--- src/rtl/ltpi_gpio_pkg.sv ---
// Shared definitions for the LTPI low-latency GPIO input path.
package ltpi_gpio_pkg;

  localparam int unsigned LTPI_LL_GPIO_WIDTH         = 16;
  localparam int unsigned LTPI_GPIO_DEBOUNCE_DEFAULT = 250;

  typedef enum logic {
    IDLE  = 1'b0,
    COUNT = 1'b1
  } debounce_state_t;

endpackage : ltpi_gpio_pkg

--- src/rtl/ltpi_gpio_debounce_bit.sv ---
// Single-bit synchronizer plus debounce filter.
// With LTPI_LL_GPIO_DEBOUNCE_EN defined a per-bit counter/FSM accepts a new
// level only after DEBOUNCE_CYCLES consecutive mismatching samples; otherwise
// the synchronized value is registered straight into stable.
module ltpi_gpio_debounce_bit
  import ltpi_gpio_pkg::*;
#(
  parameter int unsigned DEBOUNCE_CYCLES = LTPI_GPIO_DEBOUNCE_DEFAULT,
  parameter logic        RESET_VALUE     = 1'b0
) (
  input  logic clk,
  input  logic reset_n,
  input  logic pin,
  output logic stable
);

  logic sync1;
  logic sync2;

  // Two-flop synchronizer into the LTPI clock domain
  always_ff @(posedge clk or negedge reset_n) begin
    if (!reset_n) begin
      sync1 <= RESET_VALUE;
      sync2 <= RESET_VALUE;
    end else begin
      sync1 <= pin;
      sync2 <= sync1;
    end
  end

`ifdef LTPI_LL_GPIO_DEBOUNCE_EN

  localparam int unsigned      CNT_W    = $clog2(DEBOUNCE_CYCLES + 1);
  localparam logic [CNT_W-1:0] CNT_LAST = CNT_W'(DEBOUNCE_CYCLES - 1);

  debounce_state_t  state;
  debounce_state_t  state_nxt;
  logic [CNT_W-1:0] cnt;
  logic             mismatch;
  logic             last;
  logic             accept;
  logic             cnt_inc;

  assign mismatch = sync2 ^ stable;
  assign last     = (cnt == CNT_LAST);

  // State register plus the counter/stable datapath it controls
  always_ff @(posedge clk or negedge reset_n) begin
    if (!reset_n) begin
      state  <= IDLE;
      cnt    <= '0;
      stable <= RESET_VALUE;
    end else begin
      state <= state_nxt;
      cnt   <= cnt_inc ? cnt + CNT_W'(1) : '0;
      if (accept) begin
        stable <= sync2;
      end
    end
  end

  // Next state: enter COUNT on a fresh mismatch, leave on glitch end or acceptance
  always_comb begin
    state_nxt = state;
    unique case (state)
      IDLE:    if (mismatch && !last) state_nxt = COUNT;
      COUNT:   if (!mismatch || last) state_nxt = IDLE;
      default: state_nxt = IDLE;
    endcase
  end

  // Outputs: IDLE holds cnt at 0, so last in IDLE only occurs when DEBOUNCE_CYCLES is 1
  always_comb begin
    accept  = 1'b0;
    cnt_inc = 1'b0;
    unique case (state)
      IDLE, COUNT: begin
        accept  = mismatch && last;
        cnt_inc = mismatch && !last;
      end
      default: ;
    endcase
  end

`else

  // No filtering: stable tracks the synchronizer output every cycle
  always_ff @(posedge clk or negedge reset_n) begin
    if (!reset_n) begin
      stable <= RESET_VALUE;
    end else begin
      stable <= sync2;
    end
  end

`endif

endmodule : ltpi_gpio_debounce_bit

--- src/rtl/ltpi_ll_gpio_in_cond.sv ---
// Low-latency GPIO input conditioner for the LTPI target.
// Synchronizes and (with LTPI_LL_GPIO_DEBOUNCE_EN) debounces each pin, gates
// the result with link alignment and flags per-bit changes while aligned.
module ltpi_ll_gpio_in_cond
  import ltpi_gpio_pkg::*;
#(
  parameter int unsigned      WIDTH           = LTPI_LL_GPIO_WIDTH,
  parameter int unsigned      DEBOUNCE_CYCLES = LTPI_GPIO_DEBOUNCE_DEFAULT,
  parameter logic [WIDTH-1:0] RESET_VALUE     = '0
) (
  input  logic             clk,
  input  logic             reset_n,
  input  logic [WIDTH-1:0] gpio_pin_in,
  input  logic             aligned,
  output logic [WIDTH-1:0] gpio_out,
  output logic             gpio_change,
  output logic [WIDTH-1:0] change_mask
);

  logic [WIDTH-1:0] stable;
  logic [WIDTH-1:0] mask_nxt;
  logic             aligned_d;

  for (genvar i = 0; i < WIDTH; i++) begin : g_bit
    ltpi_gpio_debounce_bit #(
      .DEBOUNCE_CYCLES (DEBOUNCE_CYCLES),
      .RESET_VALUE     (RESET_VALUE[i])
    ) u_bit (
      .clk     (clk),
      .reset_n (reset_n),
      .pin     (gpio_pin_in[i]),
      .stable  (stable[i])
    );
  end

  // Changes are reported only when aligned in both this and the previous
  // cycle, so alignment edges never raise a pulse
  always_comb begin
    mask_nxt = '0;
    if (aligned && aligned_d) begin
      mask_nxt = stable ^ gpio_out;
    end
  end

  // Alignment-gated output and change flag registers
  always_ff @(posedge clk or negedge reset_n) begin
    if (!reset_n) begin
      gpio_out    <= RESET_VALUE;
      change_mask <= '0;
      gpio_change <= 1'b0;
      aligned_d   <= 1'b0;
    end else begin
      gpio_out    <= aligned ? stable : RESET_VALUE;
      change_mask <= mask_nxt;
      gpio_change <= |mask_nxt;
      aligned_d   <= aligned;
    end
  end

endmodule : ltpi_ll_gpio_in_cond
--- config.mk ---
export PLATFORM = asap7
export DESIGN_NAME = ltpi_ll_gpio_in_cond
export DESIGN_NICKNAME = d
export VERILOG_FILES = /design/src/rtl/ltpi_gpio_pkg.sv /design/src/rtl/ltpi_gpio_debounce_bit.sv /design/src/rtl/ltpi_ll_gpio_in_cond.sv
export SDC_FILE = /design/constraint.sdc
export NUM_CORES = 1
export LEC_CHECK = 0
export ABC_AREA = 1
export BUFFER_PORTS_ARGS = -buffer_cell BUFx2_ASAP7_75t_R
export CORE_ASPECT_RATIO = 0.5
export CORE_MARGIN = 1
export CORE_UTILIZATION = 40
export CORNER = BC
export DETAILED_ROUTE_END_ITERATION = 16
export HOLD_SLACK_MARGIN = 15.0
export MAX_ROUTING_LAYER = M5
export PLACE_DENSITY = 0.64
export SLEW_MARGIN = 10
export SYNTH_ARGS = -nofsm -noshare
export SYNTH_HDL_FRONTEND = slang
export SYNTH_SLANG_ARGS = --single-unit
--- constraint.sdc ---
# times in ps, capacitances in fF
create_clock -name clk -period 160 [get_ports clk]
set_input_delay 24 -clock clk [delete_from_list [all_inputs] [get_ports clk]]
set_output_delay 24 -clock clk [all_outputs]
set_load 1 [all_outputs]
# ---- Yosys cells after proc, flatten, opt, wreduce, memory -nomap -nowiden
# Cells that the tools add are included.
dict set report totals {
  ff_bits 82
  out_inout_bits 33
  wordCells 57
}
dict set report op_classes {
  muxes 2
  n_bitwise 1
  n_reduce_logical 2
}
# op n
set op_table {}
lappend op_table {{two-way mux 16 bit} 2}
lappend op_table {{OR reduction 16 bit} 1}
lappend op_table {{XOR 16 bit} 1}
lappend op_table {{logical AND 1 bit} 1}

# ---- Depth between registers and ports, before layout
# Gate-level depths: netlist (run 1).
dict set report logic_depth {
  depth_word 3
  depth_mapped 7
}

# ---- Modules after synthesis
# Synthesis (run 1) repeated with hierarchy kept, for this count alone.
dict set report unflattened {
  cells_unflattened 248
  area_unflattened_um2 44.382
}
# module n_inst cells_each area_per_inst_um2
set modules_own_cells {}
lappend modules_own_cells {ltpi_gpio_debounce_bit 16 7 1.400}
lappend modules_own_cells {ltpi_ll_gpio_in_cond 1 136 21.987}

# ---- Worst setup path after synthesis (run 1)
# Ideal clock, no wire load.
dict set report synth_timing {
  kind {reg-to-reg}
  start {reg aligned_d}
  end {reg gpio_change}
  t_arrival_ps 120.6
  required_ps 145.1
  path_slack_ps 24.5
  path_stages_with_launch 7
  path_buffers 1
  period_less_slack_ps 135.5
  path_cell_list {DFFASRHQNx1 -> NOR2x2 -> BUFx12f -> OAI21x1 -> NAND2x1 -> NOR2x1 -> NAND2x2}
}
dict set report synth_via {
  elab_chain_cells 3
}
# item line_no
set synth_rtl {}
lappend synth_rtl {{start: declaration} ltpi_ll_gpio_in_cond.sv:22} ;# logic aligned_d;
lappend synth_rtl {{start signal: assignment} ltpi_ll_gpio_in_cond.sv:56} ;# aligned_d <= aligned;
lappend synth_rtl {{logical AND 1 bit} ltpi_ll_gpio_in_cond.sv:40} ;# if (aligned && aligned_d) begin
lappend synth_rtl {{two-way mux 16 bit} ltpi_ll_gpio_in_cond.sv:40}
lappend synth_rtl {{OR reduction 16 bit} ltpi_ll_gpio_in_cond.sv:55} ;# gpio_change <= |mask_nxt;
lappend synth_rtl {{end signal: assignment} ltpi_ll_gpio_in_cond.sv:55}
lappend synth_rtl {{end: declaration} ltpi_ll_gpio_in_cond.sv:16} ;# output logic gpio_change,
# Every way passes these cells.

# ---- Worst setup path in the final report (run 1)
# Same ends and word-level chain as after synthesis.

==> results of run 1 <==
==> path summary, 6_finish.rpt <==
kind / from / endpoint / cells after the start
max: aligned_d$_DFF_PN0_ / gpio_change$_DFF_PN0_ / 5
min: gpio_pin_in[14] / g_bit[14].u_bit.sync1$_DFF_PN0_ / 5
max reg2reg: aligned_d$_DFF_PN0_ / gpio_change$_DFF_PN0_ / 5
min reg2reg: g_bit[9].u_bit.sync2$_DFF_PN0_ / g_bit[9].u_bit.stable$_DFF_PN0_ / 1
max in group asynchronous: reset_n / g_bit[7].u_bit.sync1$_DFF_PN0_ / 5
min in group asynchronous: reset_n / g_bit[13].u_bit.stable$_DFF_PN0_ / 5
==> metal layers <==
metal,vias to the layer above,wire [microns]
M6,0,0
M2,1196,207
M4,33,47
M1,938,-
M5,0,28
M7,-,0
M3,82,281
==> worst register-to-register path: stages, from the launching register on <==
cell and delay (ps):
DFFASRHQNx1 47, NOR2x2 34, OAI21x1 16, NAND2x1 13
NOR2x1 13, NAND2x2 10
==> cell families (layout without fill, tap and decap cells) <==
| logic type | after synthesis | after routing | synth area share [%] |
|---|---|---|---|
| buffers and inverters | 69 | 207 | 8.062 |
| AO/OA/AOI/OAI | 8 | 8 | 2.243 |
| AND/OR/NAND/NOR | 40 | 40 | 8.693 |
| flip-flops | 82 | 82 | 74.73 |
| XOR/XNOR | 16 | 16 | 6.169 |
| other | 1 | 82 | 0.1052 |
==> power by group through the flow <==
stage                     clock, uW  combinational, uW  sequential, uW
after CTS                       469                189             635
after global routing            492                200             636
final                           460                188             634
after floorplan                   0               99.3             647
after global placement            0                150             649
after detailed placement          0                151             650
==> area by class of cell <==
| type | instances | area (sq um) |
|---|---|---|
| multi-input combinational | 64 | 7.115 |
| clock inverter | 2 | 0.1458 |
| sequential | 82 | 31.08 |
| fill | 511 | 43.55 |
| tap | 52 | 1.516 |
| clock buffer | 11 | 1.385 |
| inverter | 66 | 2.931 |
| tie | 82 | 3.587 |
| timing repair buffer | 128 | 9.521 |
==> stage by stage <==
| step | setup slack (ps) | instances |
|---|---|---|
| 2_1_floorplan | 24.49 | 297 |
| 3_3_place_gp | 16.13 | 402 |
| 3_5_place_dp | 15.63 | 402 |
| 4_1_cts | 12.01 | 487 |
| 5_1_grt | 7.051 | 487 |
| 6_report | 12.02 | 487 |
==> what timing repair did <==
item / CTS / global route
resized for setup: 0 / 0
endpoints found under the hold margin: 43 / 0
hold buffers: 72 / 0
==> registers in the layout (all words and copies together) (netlist names) <==
register	flops
g_bit.u_bit.sync1	16
gpio_change	1
gpio_out	16
aligned_d	1
g_bit.u_bit.sync2	16
change_mask	16
g_bit.u_bit.stable	16
==> cell usage in the layout (no fill, tap or decap), types with 4 or more instances in the layout <==
cell type    netlist  routed
OAI21x1            8       8
DFFASRHQNx1       82      82
TIEHIx1            1      82
AND2x2            16      16
XOR2x2            16      16
INVx1             65      65
NAND2x1            4       4
BUFx4              0       9
BUFx2              1     123
NOR2x1            18      18
==> results.ini, run 1 <==
[outcome]
outcome = completed

[grt]
m3_usage_pct = 9.921
grt.total_usage_pct = 6.749
busiest_layer = M2
grt_pass1_vias = 2317
use_m2_pct = 10.54
use_m4_pct = 3.208
grt_overflow = 0
grt_pass1_wl_microns = 995
grt_max_degree = 28

[sta]
setup_tns_ps = 0
skew_ps = 2.943
setup_viol = 0
whs_ps = 22.20
worstMarginPinSlew_ps = 62.51
drv_slew = 0
post-route-period-util_pct = 92.48
finalHoldViolCount = 0
rsz0062_at_grt = no
timing.fmax_ghz = 6.758
relSlewSlack_pct = 80.47
fin_crit_ps = 148.0

[power]
share_seq_of_total_power_pct = 49.5
sw_frac_of_total_pct = 27.22
p_int_uw = 933.6
p_total_uw = 1283
p_comb_share_pct = 14.7
vdd_drop_max_mv = 5.181
p_switching_uw = 349.2
pwr-share-clk_pct = 35.9
power_density_nw_per_um2 = 22390
p_leak_uw = 0.02354

[logic_synthesis]
synth_area_leader_cell = DFFASRHQNx1
ys.flop_type = DFFASRHQNx1
synth_top_cell_area_share_pct = 74.73
syn-instance-count = 216
yosysUniqueCellTypes = 14
synth_async_sr_flop_share_pct = 100.0
syn_area_per_cell_sq_um = 0.1926
yosysWarnings = 1
netlist_area_sq_um = 41.60
post-synth-top-count-cell = DFFASRHQNx1
synth_seq_cells = 82
ys_seq_area_share_pct = 74.73
synth_area_leaders = DFFASRHQNx1 75%, INVx1 6.8%, XOR2x2 6.2%, NOR2x1 3.8%, AND2x2 3.4%
synth_common_cells = 82 x DFFASRHQNx1, 65 x INVx1, 18 x NOR2x1

[placement]
dp_hpwl_microns = 425.7
placed_area_sq_um = 50.51
port_buffers = 51
gpl.final_weighted_congestion = 0.5477

[hold_path]
hold_path.class = input port to flop

[worst_setup_path]
start_kind = flop
worst-path-max-fanout = 20
crit_family = simple AND/OR/NAND/NOR gates
crit_slowest_cell = DFFASRHQNx1
cp_num_buf_inv = 0
crit_chain = NOR2x2 -> OAI21x1 -> NAND2x1 -> NOR2x1 -> NAND2x2
critPathArrivalTime_ps = 180
end_kind = flop
reg2reg_slack_ps = 12
required_ps = 192
critPathMaxStageDelay_ps = 47
crit_type = flop to flop

[clock_network]
clkSlewWorstSetupHoldPaths_ps = 17
clock_latency_ps = 47
tritoncts = built
clock_path_buffers = 2
cts_root_buf = BUFx4
h-tree-depth = 3
cts_setup_buffers = 0
cts_inserted_buffers = 9
numClockSinks = 82

[route]
wl_per_cell_microns = 1.158
wl_microns = 564
drc = 0
via_per_inst = 4.618
drtAntennaViolNets = 0
num_vias = 2249
drt_first_iter_violations = 41
dr.pass1.iters = 2

[die]
pin_count = 52
core_sq_um = 100.8
placementRows = 26
start_util_pct = 41.25
die_height_microns = 9.211
die_width_microns = 16.42
die_area_sq_um = 151.3

[finish]
fin_util_pct = 56.81
syn_to_final_growth_pct = 37.71
final_area_sq_um = 57.28
diodes = 0
drive_gt1_share_pct = 40.46
layout.nets = 452

[flow_run]
drv_cap = 0

No activity file was read; power rests on OpenSTA's default activity.
==> run 2, diff against run 1 <==
==> constraint.sdc (replaced) <==
# times in ps, capacitances in fF
create_clock -name clk -period 160 [get_ports clk]
set_input_delay 32 -clock clk [delete_from_list [all_inputs] [get_ports clk]]
set_output_delay 32 -clock clk [all_outputs]
set_load 1 [all_outputs]
==> results.ini, run 2 (synthesized netlist as in run 1, its figures left out) <==
[outcome]
outcome = completed

[clock_network]
tritoncts = built
h-tree-depth = 3
cts_setup_buffers = 0
numClockSinks = 82
cts_resized = 0
clock_path_buffers = 2
clock_latency_ps = 48
cts_inserted_buffers = 9
ctsHoldBuffers = 54
cts_root_buf = BUFx4
clkSlewWorstSetupHoldPaths_ps = 19

[placement]
dp_hpwl_microns = 439.6
placed_area_sq_um = 50.59
port_buffers = 51
dp.cells = 403
gpl.final_weighted_congestion = 0.5520

[finish]
seqCellArea_sq_um = 31.08
final_area_sq_um = 57.07
fill_cells = 501
multi_input_area_sq_um = 7.115
layout.nets = 445
stdcell_count = 483
diodes = 0
syn_to_final_growth_pct = 37.19
drive_gt1_share_pct = 39.91
layout_commonest_cell = BUFx2
mostFrequentLayoutCells = 115 x BUFx2, 82 x DFFASRHQNx1, 82 x TIEHIx1, 65 x INVx1, 18 x NOR2x1

[die]
core_sq_um = 100.8
die_width_microns = 16.42
start_util_pct = 41.25
pin_count = 52
placementRows = 26
die_area_sq_um = 151.3
die_height_microns = 9.211

[route]
dr.pass1.iters = 3
wl_microns = 579
drtAntennaViolNets = 0
num_vias = 2258
drc = 0
wl_per_cell_microns = 1.199
drt_first_iter_violations = 46
via_per_inst = 4.675

[sta]
drv_slew = 0
timing.fmax_ghz = 6.646
relSlewSlack_pct = 79.33
finalHoldViolCount = 0
setup_tns_ps = 0
post-route-period-util_pct = 94.04
rsz0062_at_grt = no
fin_crit_ps = 150.5
setup_viol = 0
skew_ps = 3.060
worstMarginPinSlew_ps = 66.14

[worst_setup_path]
rr_startpoint = aligned_d$_DFF_PN0_
required_ps = 128
r2r_end = gpio_change$_DFF_PN0_
critPathMaxStageDelay_ps = 47
crit_type = flop to output pin
crit_chain = INVx1 -> BUFx2
crit_slowest_cell = DFFASRHQNx1
end_kind = output pin
start_kind = flop
worst-path-max-fanout = 2
r2r_cells = 5
reg2reg_slack_ps = 12
critPathArrivalTime_ps = 118

[grt]
grt_pass1_vias = 2294
grt_max_degree = 21
grt.total_usage_pct = 6.820
grt_overflow = 0
grt_pass1_wl_microns = 1004

[hold_path]
hold_path.class = input port to flop
hold_path_depth = 4
min_from = gpio_pin_in[0]
whs_endpoint = g_bit[0].u_bit.sync1$_DFF_PN0_

[power]
p_leak_uw = 0.02346
p_total_uw = 1324
vdd_drop_max_mv = 6.190
power_density_nw_per_um2 = 23200

[flow_run]
drv_cap = 0

[run 2: changes by cell type in the layout (fill, tap and decap cells not counted), sizes merged]
cell	change
BUF	-7
INV	+3
[run 2: routing by layer]
layer	up-vias	track usage (%)	wire length (microns)
M1	927	-	-
M2	1203	10.58	216
M3	90	9.982	287
M4	38	2.656	42
M5	0	2.774	33
M6	0	-	0
M7	-	-	0
[run 2: worst max-delay path by stage]
stage / endpoint / slack [ps] / from
after floorplan: gpio_change$_DFF_PN0_ / 24 / aligned_d$_DFF_PN0_
after global placement: gpio_change$_DFF_PN0_ / 10 / aligned
after detailed placement: gpio_change$_DFF_PN0_ / 7 / aligned
after CTS: gpio_out[5] / 9 / gpio_out[5]$_DFF_PN0_
after global routing: gpio_out[5] / 4 / gpio_out[5]$_DFF_PN0_
final: gpio_out[5] / 10 / gpio_out[5]$_DFF_PN0_
[run 2: worst max-delay path, delay by kind of cell, from the launching register on]
kind,cells,cell delay [ps]
flip-flops,1,47
buffers and inverters,2,24
[run 2: layout make-up]
cell class | instances | area share, %
Tie cell | 82 | 6.285
Clock buffer | 11 | 2.427
Clock inverter | 5 | 0.7409
Multi-Input combinational cell | 64 | 12.47
Inverter | 66 | 5.135
Timing Repair Buffer | 121 | 15.82
Tap cell | 52 | 2.657
Sequential cell | 82 | 54.47
[run 2: report_power, final]
part,switching (uW),internal [uW],leakage (uW)
registers,21.1,613,0.00941
logic,92.4,92.7,0.0126
clock network,267,238,0.00145
[run 2: per-stage QoR]
step / setup WS, ps / hold WS (ps) / utilization, %
after global routing: 3.628 / 15.03 / 56.59
after detailed placement: 7.397 / 31.19 / 50.17
after CTS: 9.089 / 15.91 / 55.87
after floorplan: 24.49 / 15.10 / -
after global placement: 9.655 / 31.13 / 50.17
final: 9.529 / 18.21 / 56.59
==> run 3, diff against run 2 <==
- SLEW_MARGIN: 10 -> 15
- SYNTH_HIERARCHICAL: not set -> 1
- SYNTH_MINIMUM_KEEP_SIZE: not set -> 0
==> results.ini, run 3 <==
[outcome]
outcome = completed

[flow_run]
drv_cap = 0

[sta]
worstMarginPinSlew_ps = 65.04
setup_tns_ps = 0
fin_crit_ps = 149.7
skew_ps = 3.684
setup_viol = 0
relSlewSlack_pct = 79.68
post-route-period-util_pct = 93.56
whs_ps = 18.45
finalHoldViolCount = 0
drv_slew = 0
rsz0062_at_grt = no
timing.fmax_ghz = 6.680

[finish]
stdcell_count = 485
mostFrequentLayoutCells = 104 x BUFx2, 82 x DFFASRHQNx1, 82 x TIEHIx1, 51 x INVx3, 33 x INVx1
syn_to_final_growth_pct = 30.45
diodes = 0
layout_commonest_cell = BUFx2
layout.nets = 448
drive_gt1_share_pct = 51.04

[worst_setup_path]
end_kind = output pin
start_kind = flop
worst-path-max-fanout = 2
endpoint = gpio_out[15]
crit_family = flip-flops
r2r_cells = 5
cp_num_buf_inv = 2
reg2reg_slack_ps = 11
critPathMaxStageDelay_ps = 46
crit_chain = INVx1 -> BUFx2
critPathArrivalTime_ps = 118
r2r_end = gpio_change$_DFF_PN0_
crit_slowest_cell = DFFASRHQNx1
required_ps = 128
crit_type = flop to output pin
worstSetupPathDepth = 2
cp-startpoint = gpio_out[15]$_DFF_PN0_
rr_startpoint = aligned_d$_DFF_PN0_

[die]
core_sq_um = 108.3
die_area_sq_um = 159.6
die_width_microns = 16.90
pin_count = 52
start_util_pct = 41.00
placementRows = 27
die_height_microns = 9.448

[route]
drc = 0
route.m3.wl_microns = 297
wl_microns = 572
dr.pass1.iters = 2
num_vias = 2215
drtAntennaViolNets = 0
wl_per_cell_microns = 1.179
via_per_inst = 4.567
routed-wl-m4_microns = 40
wl_m2_microns = 198
drt_first_iter_violations = 35

[grt]
grt_overflow = 0
grt_pass1_vias = 2407
grt.total_usage_pct = 6.605
grt_max_degree = 52
grt_pass1_wl_microns = 1009

[clock_network]
numClockSinks = 82
cts_resized = 0
cts_root_buf = BUFx4
clock_path_buffers = 2
cts_inserted_buffers = 9
clock_latency_ps = 47
tritoncts = built
clkSlewWorstSetupHoldPaths_ps = 19
h-tree-depth = 3

[logic_synthesis]
syn-instance-count = 248
yosysWarnings = 48
syn_area_per_cell_sq_um = 0.1790
synth_common_cells = 82 x DFFASRHQNx1, 49 x INVx3, 33 x INVx1
synth_seq_cells = 82
synth_top_cell_area_share_pct = 70.04
synth_async_sr_flop_share_pct = 100.0
netlist_area_sq_um = 44.38
post-synth-top-count-cell = DFFASRHQNx1
synth_area_leader_cell = DFFASRHQNx1
synth_area_leaders = DFFASRHQNx1 70%, INVx3 8.0%, AND2x2 6.3%, XNOR2x2 5.8%, INVx1 3.3%
yosysUniqueCellTypes = 14
ys_seq_area_share_pct = 70.04
ys.flop_type = DFFASRHQNx1

[placement]
gpl.final_weighted_congestion = 0.5787
port_buffers = 51
dp_hpwl_microns = 442.1
dp.cells = 419

[power]
p_leak_uw = 0.02506
vdd_drop_max_mv = 6.211
power_density_nw_per_um2 = 22330
p_total_uw = 1293

[hold_path]
hold_path.class = input port to flop

[run 3: cell count changes after synthesis]
| cell | before | now |
|---|---|---|
| XNOR2x2 | 0 | 16 |
| TIEHIx1 | 1 | 17 |
| NOR2x1 | 18 | 2 |
| INVx1 | 65 | 33 |
| XOR2x2 | 16 | 0 |
| INVx3 | 0 | 49 |
| INVx4 | 1 | 0 |
| AND2x2 | 16 | 32 |
[run 3: timing repair]
item	in CTS	in global routing
setup buffers	0	0
hold buffers	53	0
endpoints found under the hold margin	26	0
[run 3: cell families after synthesis]
group | count (synthesis) | synth area share (%)
other | 17 | 1.675
and+or+nand+nor | 40 | 8.147
buffers and inverters | 85 | 12.25
xor gates and xnor gates | 16 | 5.782
DFF | 82 | 70.04
AOI/OAI and AO/OA | 8 | 2.102
[run 3: layout make-up]
type                       instances  area [sq um]
fill                             577         50.36
sequential                        82         31.08
timing repair buffer             108         7.990
multi-input combinational         64         7.115
inverter                          82         5.016
tie                               82         3.587
tap                               54         1.575
clock buffer                      11         1.385
clock inverter                     2        0.1458
[run 3: worst min path at each step]
stage	from	endpoint	slack [ps]	cells after the start
floorplan	reset_n	aligned_d$_DFF_PN0_	15	0
detailed placement	gpio_pin_in[15]	g_bit[15].u_bit/sync1$_DFF_PN0_	33	1
global route	gpio_pin_in[13]	g_bit[13].u_bit/sync1$_DFF_PN0_	16	4
finish	gpio_pin_in[15]	g_bit[15].u_bit/sync1$_DFF_PN0_	18	4
CTS	gpio_pin_in[9]	g_bit[9].u_bit/sync1$_DFF_PN0_	17	4
global placement	gpio_pin_in[10]	g_bit[10].u_bit/sync1$_DFF_PN0_	33	1
[run 3: metrics by stage]
| stage | utilization [%] | setup slack (ps) | instance area, sq um |
|---|---|---|---|
| after floorplan | - | 24.49 | 47.22 |
| after CTS | 53.48 | 9.961 | 57.90 |
| final | 53.48 | 10.30 | 57.90 |
| after global routing | 53.48 | 4.349 | 57.90 |
| after global placement | 48.50 | 11.84 | 52.50 |
| after detailed placement | 48.50 | 10.24 | 52.50 |
[run 3: where the power goes]
part	total, uW	switching, uW	internal [uW]
Combinational	192	94.9	96.9
Clock	461	236	225
Sequential	641	27.0	614
Total	1290	358	935
[run 3: tightest hold or removal path, cell delays in order]
cell and delay (ps):
BUFx2 10, BUFx2 12, BUFx2 12, BUFx2 12
[run 3: per-layer routing]
| metal | track usage, % | up-vias | part of all wire (%) |
|---|---|---|---|
| M7 | - | - | 0 |
| M6 | - | 0 | 0 |
| M5 | 2.583 | 0 | 6.1 |
| M4 | 2.613 | 47 | 7.0 |
| M3 | 10.59 | 87 | 52 |
| M2 | 9.188 | 1151 | 35 |
| M1 | - | 930 | - |
